$ cat config.mk
export PLATFORM = ihp-sg13g2
export DESIGN_NAME = full_adder_flat
export DESIGN_NICKNAME = d
export VERILOG_FILES = /design/src/rtl/adder_pkg.sv /design/src/rtl/full_adder_if.sv /design/src/rtl/full_adder_cell.sv /design/src/rtl/full_adder.sv /design/src/flat_wrapper.sv
export SDC_FILE = /design/constraint.sdc
export NUM_CORES = 1
export LEC_CHECK = 0
export ABC_AREA = 1
export ABC_CLOCK_PERIOD_IN_PS = 3590
export CORE_MARGIN = 20
export CORE_UTILIZATION = 30
export DETAILED_ROUTE_END_ITERATION = 8
export DONT_BUFFER_PORTS = 1
export GPL_TIMING_DRIVEN = 0
export PLACE_DENSITY = 0.51
export SLEW_MARGIN = 30
export SYNTH_ARGS = -nofsm -noshare
export SYNTH_HDL_FRONTEND = slang
export SYNTH_SLANG_ARGS = --single-unit
export TNS_END_PERCENT = 5
$ cat constraint.sdc
create_clock -name clk -period 3.59 [get_ports clk]
set_clock_uncertainty 0.15 [all_clocks]
set_input_delay 0.359 -clock clk [delete_from_list [all_inputs] [get_ports clk]]
set_output_delay 0.359 -clock clk [all_outputs]
set_load 0.01 [all_outputs]
$ cat src/rtl/adder_pkg.sv
// Shared defaults and the carry helper used by the ripple adder.
package adder_pkg;

   localparam int DEFAULT_WIDTH = 1;
   localparam int DEFAULT_CNT_W = 16;

   function automatic logic maj3(input logic x, input logic y, input logic z);
      return (x & y) | (x & z) | (y & z);
   endfunction

endpackage

$ cat src/rtl/full_adder_if.sv
// Operand/result bundle for full_adder; the adder sits on the slave side.
interface full_adder_if
   import adder_pkg::*;
#(
   parameter int WIDTH = DEFAULT_WIDTH,
   parameter int CNT_W = DEFAULT_CNT_W
) ();

   logic [WIDTH-1:0] a;
   logic [WIDTH-1:0] b;
   logic             cin;
   logic [WIDTH-1:0] sum;
   logic             cout;
   logic [WIDTH-1:0] sum_q;
   logic             cout_q;
   logic [CNT_W-1:0] carry_cnt;

   modport master (
      output a, b, cin,
      input  sum, cout, sum_q, cout_q, carry_cnt
   );

   modport slave (
      input  a, b, cin,
      output sum, cout, sum_q, cout_q, carry_cnt
   );

endinterface

$ cat src/rtl/full_adder_cell.sv
// Purely combinational 1-bit full adder cell.
module full_adder_cell
   import adder_pkg::*;
(
   input  logic a,
   input  logic b,
   input  logic ci,
   output logic s,
   output logic co
);

   assign s  = a ^ b ^ ci;
   assign co = maj3(a, b, ci);

endmodule

$ cat src/rtl/full_adder.sv
// Ripple-carry adder with a zero-latency result, a registered copy of it,
// and a saturating count of cycles that produced a carry-out.
module full_adder
   import adder_pkg::*;
#(
   parameter int WIDTH = DEFAULT_WIDTH,
   parameter int CNT_W = DEFAULT_CNT_W
) (
   input  logic         clk,
   input  logic         rst_n,
   full_adder_if.slave  bus
);

   logic [WIDTH:0]   carry;
   logic [WIDTH-1:0] sum_w;
   logic [WIDTH-1:0] sum_r;
   logic             cout_r;
   logic [CNT_W-1:0] cnt_r;

   assign carry[0] = bus.cin;

   for (genvar i = 0; i < WIDTH; i++) begin : g_cell
      full_adder_cell u_cell (
         .a  (bus.a[i]),
         .b  (bus.b[i]),
         .ci (carry[i]),
         .s  (sum_w[i]),
         .co (carry[i+1])
      );
   end

   // Counter holds at all-ones rather than wrapping so a busy run stays visible.
   always_ff @(posedge clk or negedge rst_n) begin
      if (!rst_n) begin
         sum_r  <= '0;
         cout_r <= 1'b0;
         cnt_r  <= '0;
      end else begin
         sum_r  <= sum_w;
         cout_r <= carry[WIDTH];
         if (carry[WIDTH] && (cnt_r != {CNT_W{1'b1}}))
            cnt_r <= cnt_r + CNT_W'(1);
      end
   end

   assign bus.sum       = sum_w;
   assign bus.cout      = carry[WIDTH];
   assign bus.sum_q     = sum_r;
   assign bus.cout_q    = cout_r;
   assign bus.carry_cnt = cnt_r;

endmodule

$ cat src/flat_wrapper.sv
// flat-port wrapper written by rule: the top's interface ports become plain ports
module full_adder_flat import adder_pkg::*;
#(
   parameter int WIDTH = DEFAULT_WIDTH,
   parameter int CNT_W = DEFAULT_CNT_W
)
  (clk, rst_n, bus_a, bus_b, bus_cin, bus_sum, bus_cout, bus_sum_q, bus_cout_q, bus_carry_cnt);
  full_adder_if #(.WIDTH(WIDTH), .CNT_W(CNT_W)) bus_i ();
  input  logic clk;
  input  logic rst_n;
  input wire logic [$bits(bus_i.a)-1:0] bus_a;
  input wire logic [$bits(bus_i.b)-1:0] bus_b;
  input wire logic [$bits(bus_i.cin)-1:0] bus_cin;
  output wire logic [$bits(bus_i.sum)-1:0] bus_sum;
  output wire logic [$bits(bus_i.cout)-1:0] bus_cout;
  output wire logic [$bits(bus_i.sum_q)-1:0] bus_sum_q;
  output wire logic [$bits(bus_i.cout_q)-1:0] bus_cout_q;
  output wire logic [$bits(bus_i.carry_cnt)-1:0] bus_carry_cnt;
  assign bus_i.a = bus_a;
  assign bus_i.b = bus_b;
  assign bus_i.cin = bus_cin;
  assign bus_sum = bus_i.sum;
  assign bus_cout = bus_i.cout;
  assign bus_sum_q = bus_i.sum_q;
  assign bus_cout_q = bus_i.cout_q;
  assign bus_carry_cnt = bus_i.carry_cnt;
  full_adder #(.WIDTH(WIDTH), .CNT_W(CNT_W)) u_core (.clk(clk), .rst_n(rst_n), .bus(bus_i));
endmodule
==> results of run 1 <==
==> through the flow <==
| step | cell area, µm² | total power [mW] |
|---|---|---|
| after floorplan | 1870 | 0.379 |
| after global placement | 1870 | 0.394 |
| after detailed placement | 1900 | 0.398 |
| after CTS | 1980 | 0.500 |
| after global routing | 1980 | 0.518 |
| final | 1980 | 0.493 |
==> cell type report <==
type / count / area (µm²) / share of cell area, %
clock inverter: 2 / 10.9 / 0.550
buffer: 4 / 59.9 / 3.02
multi-input combinational: 88 / 847 / 42.8
sequential: 18 / 882 / 44.5
timing repair buffer: 4 / 29.0 / 1.47
inverter: 14 / 78.0 / 3.94
clock buffer: 5 / 72.6 / 3.67
==> cell families after synthesis <==
group	after synthesis	synth area share [%]
flip-flops	18	47.2
XOR/XNOR	7	5.44
AO/OA/AOI/OAI	5	2.82
buffers and inverters	18	7.39
AND/OR/NAND/NOR	76	37.1
==> report_power, final <==
| part | internal [mW] | switching [mW] |
|---|---|---|
| Combinational | 0.0260 | 0.0281 |
| Clock | 0.0528 | 0.0481 |
| Sequential | 0.305 | 0.0325 |
| Total | 0.384 | 0.109 |
==> metal layers <==
layer | GRT usage, % | wire length, µm
Metal2 | 8.45 | 1740
Metal3 | 6.45 | 1700
Metal5 | 0 | 0
Metal4 | 0 | 16
==> placed cells by master, fill, tap and decap left out, drive strengths merged <==
master  synthesis  routed
dfrbpq         18      18
nand3b          2       2
o21ai           1       1
nor2            8       8
nor3            8       8
a21oi           3       3
inv            14      16
buf             4      13
nand3          18      18
xor2            2       2
a22oi           1       1
xnor2           5       5
nand4           2       2
and2            2       2
nand2          36      36
==> how the worst max path moves through the flow <==
stage                               end  slack (ns)  cells after the start
3_3_place_gp   u_core.bus.carry_cnt[11]        1.78                     12
2_1_floorplan  u_core.bus.carry_cnt[10]        2.00                     12
3_5_place_dp    u_core.bus.carry_cnt[2]        1.49                     13
6_report        u_core.bus.carry_cnt[2]        1.50                     13
5_1_grt         u_core.bus.carry_cnt[2]        1.31                     13
4_1_cts         u_core.bus.carry_cnt[2]        1.47                     13
==> sequential cells by signal, summed over array words and instances, names as in the netlist <==
signal and count:
u_core.bus.carry_cnt 16, u_core.bus.cout_q 1, u_core.bus.sum_q 1
==> results.json, run 1 <==
{
  "status": "completed",
  "pin_count": 25,
  "cts_tree": "done",
  "initial_core_util_pct": 31.4,
  "area_delta_synth_final_pct": 6.03,
  "cts_setup_buffers": 0,
  "path_clk_slew_ns": 0.04,
  "crit_chain": "nand2_2 -> nor3_2 -> nand3_1 -> nor3_2 -> nand3_1 -> nor3_2 -> nand3_1 -> buf_4 -> nand2_2 -> buf_8 -> buf_1 -> nand2_2 -> nand2_1",
  "synth_nets": 129,
  "cpMaxStageDelayCell": "dfrbpq_1",
  "pre_cts_slack_ns": 1.49,
  "r2r-end": "u_core.bus.carry_cnt[2]",
  "grt_max_degree": 19,
  "finalCritPeriodShare_pct": 58.2,
  "place.gp.congestion": 0.523,
  "hold_buffers": 0,
  "drive_gt1_share_pct": 19.3,
  "hpwlAfterDp_um": 2690,
  "end_kind": "flop",
  "reg2reg_from": "u_core.bus.carry_cnt[0]",
  "min_period_ns": 2.09,
  "cp-start-kind": "flop",
  "cp_slowest_stage_delay_ns": 0.27,
  "ys_ff_latch": 18,
  "cp.arrival_ns": 2.01,
  "taps": 0,
  "die_h_um": 119,
  "drc_errors": 0,
  "grt-ovfl-total": 0,
  "finalNetCount": 140,
  "worst_slack_ns": 1.50,
  "worstPathRequired_ns": 3.51,
  "finalNonFillerCells": 135,
  "drt_first_iter_violations": 55,
  "wl_per_cell_um": 25.6,
  "fin_util_pct": 33.3,
  "path_buf_inv": 3,
  "ys.flop_type": "dfrbpq_1",
  "crit_family": "simple AND/OR/NAND/NOR gates",
  "seq_area_frac_synth_pct": 47.2,
  "grt_pass1_vias": 804,
  "setup_viol": 0,
  "die-area_um2": 14100,
  "avgSynthCellArea_um2": 15.1,
  "rr_worst_depth": 13,
  "rsz0062_at_grt": "no",
  "core_um2": 5950,
  "track_usage_pct": 3.67,
  "vdd_drop_max_uv": 1590,
  "clock_sinks": 18,
  "ys_top_cells_by_area": "dfrbpq_1 (47%), nand2_1 (9.3%), nand3_1 (8.7%)",
  "synth_most_common_cell": "nand2_1",
  "dp_cells": 128,
  "synth_warnings": 1,
  "portBuffers": 0,
  "worstPathMaxFanout": 8,
  "ys_types": 21,
  "drtAntennaViolNets": 0,
  "synth_cells": 124,
  "wirelength_um": 3460,
  "vias_per_cell": 5.84,
  "reg2reg_slack_ns": 1.50,
  "nFillCells": 397,
  "cts_root_buffer": "buf_4",
  "grt_antenna_before_repair": 0,
  "fin_tns_setup_ns": 0,
  "rows": 20,
  "die_w_um": 119,
  "hold_path.class": "in2async",
  "setup.worst_path.class": "reg2reg",
  "synth.cell_area_um2": 1870,
  "antenna_cells": 0,
  "synth_top_area_cell": "dfrbpq_1",
  "max_cap_viol_count": 0,
  "clk_latency_ns": 0.19,
  "fmax_mhz": 478,
  "clk_path_buf_depth": 2,
  "hold_slack_ns": 0.113,
  "hold_viol_final": 0,
  "powerDensity_nw_per_um2": 249,
  "slew_headroom_pct": 90.1,
  "first_pass_iters": 2,
  "leakagePower_nw": 253,
  "cts_buffers": 5,
  "ys_top_cells_by_count": "nand2_1 (24), dfrbpq_1 (18), nand3_1 (18)",
  "crit_start": "u_core.bus.carry_cnt[0]",
  "worst_slew_pin_slew_ns": 0.249,
  "grt_pass1_wl_um": 5360,
  "drv_slew": 0,
  "synth_top_area_share_pct": 47.2,
  "cts_resized": 0,
  "htreeDepth": 2,
  "vias": 789,
  "drv_fanout": 0
}
(Power assumes the default switching activity.)
==> inputs of run 2 (changes only) <==
--- a/config.mk
+++ b/config.mk
@@ -6,13 +6,13 @@
 export NUM_CORES = 1
 export LEC_CHECK = 0
 export ABC_AREA = 1
-export ABC_CLOCK_PERIOD_IN_PS = 3590
+export ABC_CLOCK_PERIOD_IN_PS = 1900
 export CORE_MARGIN = 20
 export CORE_UTILIZATION = 30
 export DETAILED_ROUTE_END_ITERATION = 8
 export DONT_BUFFER_PORTS = 1
 export GPL_TIMING_DRIVEN = 0
-export PLACE_DENSITY = 0.51
+export PLACE_DENSITY = 0.53
 export SLEW_MARGIN = 30
 export SYNTH_ARGS = -nofsm -noshare
 export SYNTH_HDL_FRONTEND = slang
==> constraint.sdc (replaced) <==
create_clock -name clk -period 1.9 [get_ports clk]
set_clock_uncertainty 0.15 [all_clocks]
set_input_delay 0.19 -clock clk [delete_from_list [all_inputs] [get_ports clk]]
set_output_delay 0.19 -clock clk [all_outputs]
set_load 0.01 [all_outputs]
==> run 2 against run 1 <==
Effect of this change:
- non-clock buffer count is 7 higher
- critical path depth stayed put
- final cell count is 5.2% higher
- die area stayed put
- core utilization is 1.4 points higher
- first-iteration DRC count is 64% lower
- clock-buffer cell count stayed put
- critical path type unchanged
- largest power group unchanged
==> results.json, run 2 (synthesis gave the netlist of run 1 again) <==
{
  "status": "completed",
  "cp.arrival_ns": 1.70,
  "clk_path_buf_depth": 2,
  "wl_per_cell_um": 26.2,
  "hpwlAfterDp_um": 2710,
  "finalNonFillerCells": 142,
  "place.gp.congestion": 0.526,
  "portBuffers": 0,
  "vdd_drop_max_uv": 4050,
  "largest_reg_flops": 16,
  "grt-ovfl-total": 0,
  "drc_errors": 0,
  "hold_end": "u_core.bus.sum_q",
  "cp_slowest_stage_delay_ns": 0.24,
  "fin_tns_setup_ns": 0,
  "taps": 0,
  "htreeDepth": 2,
  "drive_gt1_share_pct": 23.2,
  "grt_max_degree": 19,
  "cts_tree": "done",
  "path_clk_slew_ns": 0.04,
  "worstPathMaxFanout": 8,
  "final_common_cell": "nand2_1",
  "die-area_um2": 14100,
  "clock_sinks": 18,
  "dp_cells": 128,
  "end_kind": "flop",
  "path_buf_inv": 3,
  "rr_worst_depth": 13,
  "most-common-layout-cells": "nand2_1 (24), nand3_1 (18), inv_1 (15)",
  "core_um2": 5950,
  "cts_root_buffer": "buf_4",
  "finalCritPeriodShare_pct": 93.2,
  "antenna_cells": 0,
  "grt_pass1_wl_um": 5650,
  "cts_buffers": 5,
  "pre_cts_slack_ns": -0.200,
  "drv_slew": 0,
  "die_w_um": 119,
  "powerDensity_nw_per_um2": 460,
  "min_from": "bus_b",
  "area_delta_synth_final_pct": 10.5,
  "first_pass_iters": 4,
  "reg2reg_slack_ns": 0.13,
  "grt_pass1_vias": 852,
  "slew_headroom_pct": 90.3,
  "rows": 20,
  "crit_family": "simple AND/OR/NAND/NOR gates",
  "leakagePower_nw": 249,
  "cpMaxStageDelayCell": "dfrbpq_2",
  "min_period_ns": 1.77,
  "reg2reg_from": "u_core.bus.carry_cnt[0]",
  "die_h_um": 119,
  "clk_latency_ns": 0.19,
  "max_cap_viol_count": 0,
  "finalNetCount": 147,
  "grt_antenna_before_repair": 0,
  "pin_count": 25,
  "setup_viol": 0,
  "hold_depth": 2,
  "crit_chain": "nand2_2 -> nor3_2 -> nand3_1 -> nor3_2 -> nand3_1 -> nor3_2 -> nand3_1 -> buf_4 -> nand2_2 -> buf_8 -> buf_4 -> nand2_2 -> nand2_1",
  "vias": 824,
  "worst_slew_pin_slew_ns": 0.242,
  "ff_latch_area_um2": 889,
  "track_usage_pct": 3.83,
  "hold_path.class": "in2reg",
  "worstPathRequired_ns": 1.82,
  "power.total_mw": 0.948,
  "drt_first_iter_violations": 20,
  "initial_core_util_pct": 31.4,
  "drtAntennaViolNets": 0,
  "setup.worst_path.class": "reg2reg",
  "cp-start-kind": "flop",
  "vias_per_cell": 5.80,
  "multi_input_area_um2": 855,
  "r2r-end": "u_core.bus.carry_cnt[11]",
  "drv_fanout": 0,
  "worst_slack_ns": 0.128,
  "fmax_mhz": 564,
  "nFillCells": 399,
  "hold_viol_final": 0,
  "wirelength_um": 3720
}
[run 2: cell types whose count changed in the layout (fill, tap and decap cells not counted), sizes merged]
cell,before,now
buf,13,19
dlygate4sd3,0,1
[run 2: stage by stage]
stage	hold slack (ns)	instance area, µm²	utilization, %
floorplan	0.137	1870	-
detailed placement	0.148	1900	31.9
global placement	0.145	1870	31.4
finish	0.0411	2060	34.7
CTS	0.0388	2020	34.0
global route	0.0485	2060	34.7
[run 2: how the worst max path moves through the flow]
stage / slack [ns] / cells past startpoint / from / end
after CTS: 0.02 / 13 / u_core.bus.carry_cnt[1] / u_core.bus.carry_cnt[10]
after detailed placement: -0.20 / 13 / u_core.bus.carry_cnt[0] / u_core.bus.carry_cnt[10]
after global routing: -0.01 / 13 / u_core.bus.carry_cnt[0] / u_core.bus.carry_cnt[10]
after global placement: 0.09 / 12 / u_core.bus.carry_cnt[0] / u_core.bus.carry_cnt[11]
final: 0.13 / 13 / u_core.bus.carry_cnt[0] / u_core.bus.carry_cnt[11]
after floorplan: 0.31 / 12 / u_core.bus.carry_cnt[0] / u_core.bus.carry_cnt[8]
[run 2: cell type report]
class	count	area share (%)
timing repair buffer	11	4.75
clock inverter	2	0.528
clock buffer	5	3.52
sequential	18	43.1
buffer	4	2.90
multi-input combinational	88	41.4
inverter	14	3.78
[run 2: where the power goes]
part	total, mW	internal, mW	switching, mW
logic	0.111	0.0522	0.0592
registers	0.645	0.583	0.0615
clock network	0.192	0.0998	0.0922
[run 2: timing repair]
action | CTS | global route
hold buffers | 1 | 0
setup buffers | 2 | 2
pin swaps | 1 | 1
endpoints found under the hold margin | 18 | 0
gates resized for setup | 3 | 5
endpoints found under the setup margin | 12 | 13
[run 2: layer usage]
layer,global-route usage (%),wire length (µm),vias to the layer above
Metal1,-,-,450
Metal2,9.13,1950,365
Metal3,6.50,1750,9
Metal4,0,19,0
Metal5,0,0,-
==> inputs of run 3 (changes only) <==
--- a/config.mk
+++ b/config.mk
@@ -7,12 +7,15 @@
 export LEC_CHECK = 0
 export ABC_AREA = 1
 export ABC_CLOCK_PERIOD_IN_PS = 1900
+export CELL_PAD_IN_SITES_DETAIL_PLACEMENT = 1
+export CELL_PAD_IN_SITES_GLOBAL_PLACEMENT = 1
 export CORE_MARGIN = 20
 export CORE_UTILIZATION = 30
 export DETAILED_ROUTE_END_ITERATION = 8
 export DONT_BUFFER_PORTS = 1
 export GPL_TIMING_DRIVEN = 0
-export PLACE_DENSITY = 0.53
+export PLACE_DENSITY = 0.63
+export SKIP_CTS_REPAIR_TIMING = 1
 export SLEW_MARGIN = 30
 export SYNTH_ARGS = -nofsm -noshare
 export SYNTH_HDL_FRONTEND = slang
==> run 3 against run 2 <==
Effect of this change:
- the flow now finishes with violations (fanout limit)
- design area is 0.62% higher
- routed wire length rose by 0.16%
- sequential share of layout area shrank 0.26 points
- die area stayed put
- global-route usage about the same
- register-to-register slack better by 0.02 ns
- critical path type unchanged
==> results.json, run 3 (synthesis gave the netlist of run 1 again) <==
{
  "cts_buffers": 5,
  "finalCritPeriodShare_pct": 92.3,
  "rr_worst_depth": 12,
  "nFillCells": 447,
  "largest_reg_flops": 16,
  "min_period_ns": 1.75,
  "cp-start-kind": "flop",
  "p_sw_share_pct": 22.2,
  "status": "complete, but fails checks",
  "first_pass_iters": 4,
  "pin_count": 25,
  "path_buf_inv": 2,
  "cpMaxStageDelayCell": "dfrbpq_2",
  "cts_root_buffer": "buf_4",
  "max_cap_viol_count": 0,
  "clk_latency_ns": 0.19,
  "ff_latch_area_um2": 889,
  "cp_slowest_stage_delay_ns": 0.23,
  "worstPathRequired_ns": 1.82,
  "hpwlAfterDp_um": 2870,
  "vias": 825,
  "drv_fanout": 1,
  "fin_tns_setup_ns": 0,
  "dp_cells": 129,
  "place.gp.congestion": 0.508,
  "powerDensity_nw_per_um2": 456,
  "most-common-layout-cells": "nand2_1 (24), nand3_1 (18), inv_1 (15)",
  "die-area_um2": 14100,
  "die_w_um": 119,
  "clk_path_buf_depth": 2,
  "clkPwrFrac_pct": 20.0,
  "hold_viol_final": 0,
  "grt_pass1_vias": 838,
  "crit_chain": "nand2_2 -> nor3_2 -> nand3_1 -> nor3_2 -> nand3_1 -> nor3_2 -> nand3_1 -> buf_4 -> nand2_2 -> buf_8 -> nand2_2 -> nand2_1",
  "power_frac_comb_pct": 12.0,
  "drv_slew": 0,
  "p_int_mw": 0.736,
  "worstPathMaxFanout": 8,
  "drtAntennaViolNets": 0,
  "hold_path.class": "in2reg",
  "setup.worst_path.class": "reg2reg",
  "track_usage_pct": 3.80,
  "portBuffers": 0,
  "fmax_mhz": 570,
  "rows": 20,
  "power_switching_mw": 0.211,
  "drc_errors": 0,
  "area_delta_synth_final_pct": 11.2,
  "placed_cell_area_um2": 1900,
  "vias_per_cell": 5.73,
  "core_um2": 5950,
  "end_kind": "flop",
  "die_h_um": 119,
  "finalNonFillerCells": 144,
  "leakagePower_nw": 234,
  "antenna_cells": 0,
  "violations": "fanout limit",
  "reg2reg_from": "u_core.bus.carry_cnt[1]",
  "min_from": "bus_b",
  "final_area_um2": 2080,
  "fin_util_pct": 34.9,
  "p_seq_share_pct": 68.0,
  "htreeDepth": 2,
  "grt_antenna_before_repair": 0,
  "path_clk_slew_ns": 0.04,
  "hold_depth": 2,
  "worst_slew_pin_slew_ns": 0.512,
  "cp.arrival_ns": 1.67,
  "drive_gt1_share_pct": 22.2,
  "power.total_mw": 0.947,
  "vdd_drop_max_uv": 2150,
  "initial_core_util_pct": 31.4,
  "cts_tree": "done",
  "reg2reg_slack_ns": 0.15,
  "grt_max_degree": 19,
  "r2r-end": "u_core.bus.carry_cnt[4]",
  "slew_headroom_pct": 79.6,
  "clock_sinks": 18,
  "grt_pass1_wl_um": 5690,
  "crit_family": "simple AND/OR/NAND/NOR gates",
  "final_common_cell": "nand2_1",
  "hold_end": "u_core.bus.sum_q",
  "multi_input_area_um2": 855,
  "drt_first_iter_violations": 40,
  "finalNetCount": 149,
  "grt-ovfl-total": 0,
  "taps": 0,
  "wirelength_um": 3720,
  "wl_per_cell_um": 25.9,
  "setup_viol": 0
}
==> run 3: changes by cell type in the layout (fill, tap and decap cells not counted), sizes merged <==
cell / before / now
buf: 19 / 21
==> run 3: cell type report <==
cell class	count	area share (%)
clock buffers	5	3.50
repair buffers	14	6.47
flip-flops and latches	18	42.8
multi-input cells	88	41.2
clock inverters	2	0.524
plain buffers	3	1.75
inverters	14	3.76
==> run 3: stage by stage <==
| step | hold WS, ns | worst slack, ns |
|---|---|---|
| 3_3_place_gp | 0.147 | 0.0631 |
| 6_report | 0.0404 | 0.146 |
| 2_1_floorplan | 0.137 | 0.309 |
| 3_5_place_dp | 0.149 | -0.249 |
| 5_1_grt | 0.0462 | -0.0163 |
| 4_1_cts | -0.0509 | -0.267 |
==> run 3: metal layers <==
| metal | vias to the layer above | wire length, µm | share of wire, % | GRT usage (%) |
|---|---|---|---|---|
| Metal4 | 0 | 29 | 0.78 | 0.274 |
| Metal5 | - | 0 | 0 | 0 |
| Metal3 | 2 | 1660 | 45 | 6.02 |
| Metal2 | 370 | 2040 | 55 | 9.37 |
| Metal1 | 453 | - | - | - |
==> run 3: power groups by stage <==
stage	Combinational [mW]	Clock, mW	Sequential [mW]
after CTS	0.107	0.198	0.641
final	0.114	0.189	0.644
after floorplan	0.0867	0	0.629
after detailed placement	0.107	0	0.647
after global routing	0.130	0.213	0.652
after global placement	0.0968	0	0.645
==> run 3: worst max path at each step <==
stage	startpoint	endpoint	slack, ns	cells after the start
finish	u_core.bus.carry_cnt[1]	u_core.bus.carry_cnt[4]	0.15	12
CTS	u_core.bus.carry_cnt[0]	u_core.bus.carry_cnt[4]	-0.27	13
global route	u_core.bus.carry_cnt[0]	u_core.bus.carry_cnt[4]	-0.02	12
global placement	u_core.bus.carry_cnt[0]	u_core.bus.carry_cnt[2]	0.06	12
detailed placement	u_core.bus.carry_cnt[0]	u_core.bus.carry_cnt[2]	-0.25	13
floorplan	u_core.bus.carry_cnt[0]	u_core.bus.carry_cnt[8]	0.31	12
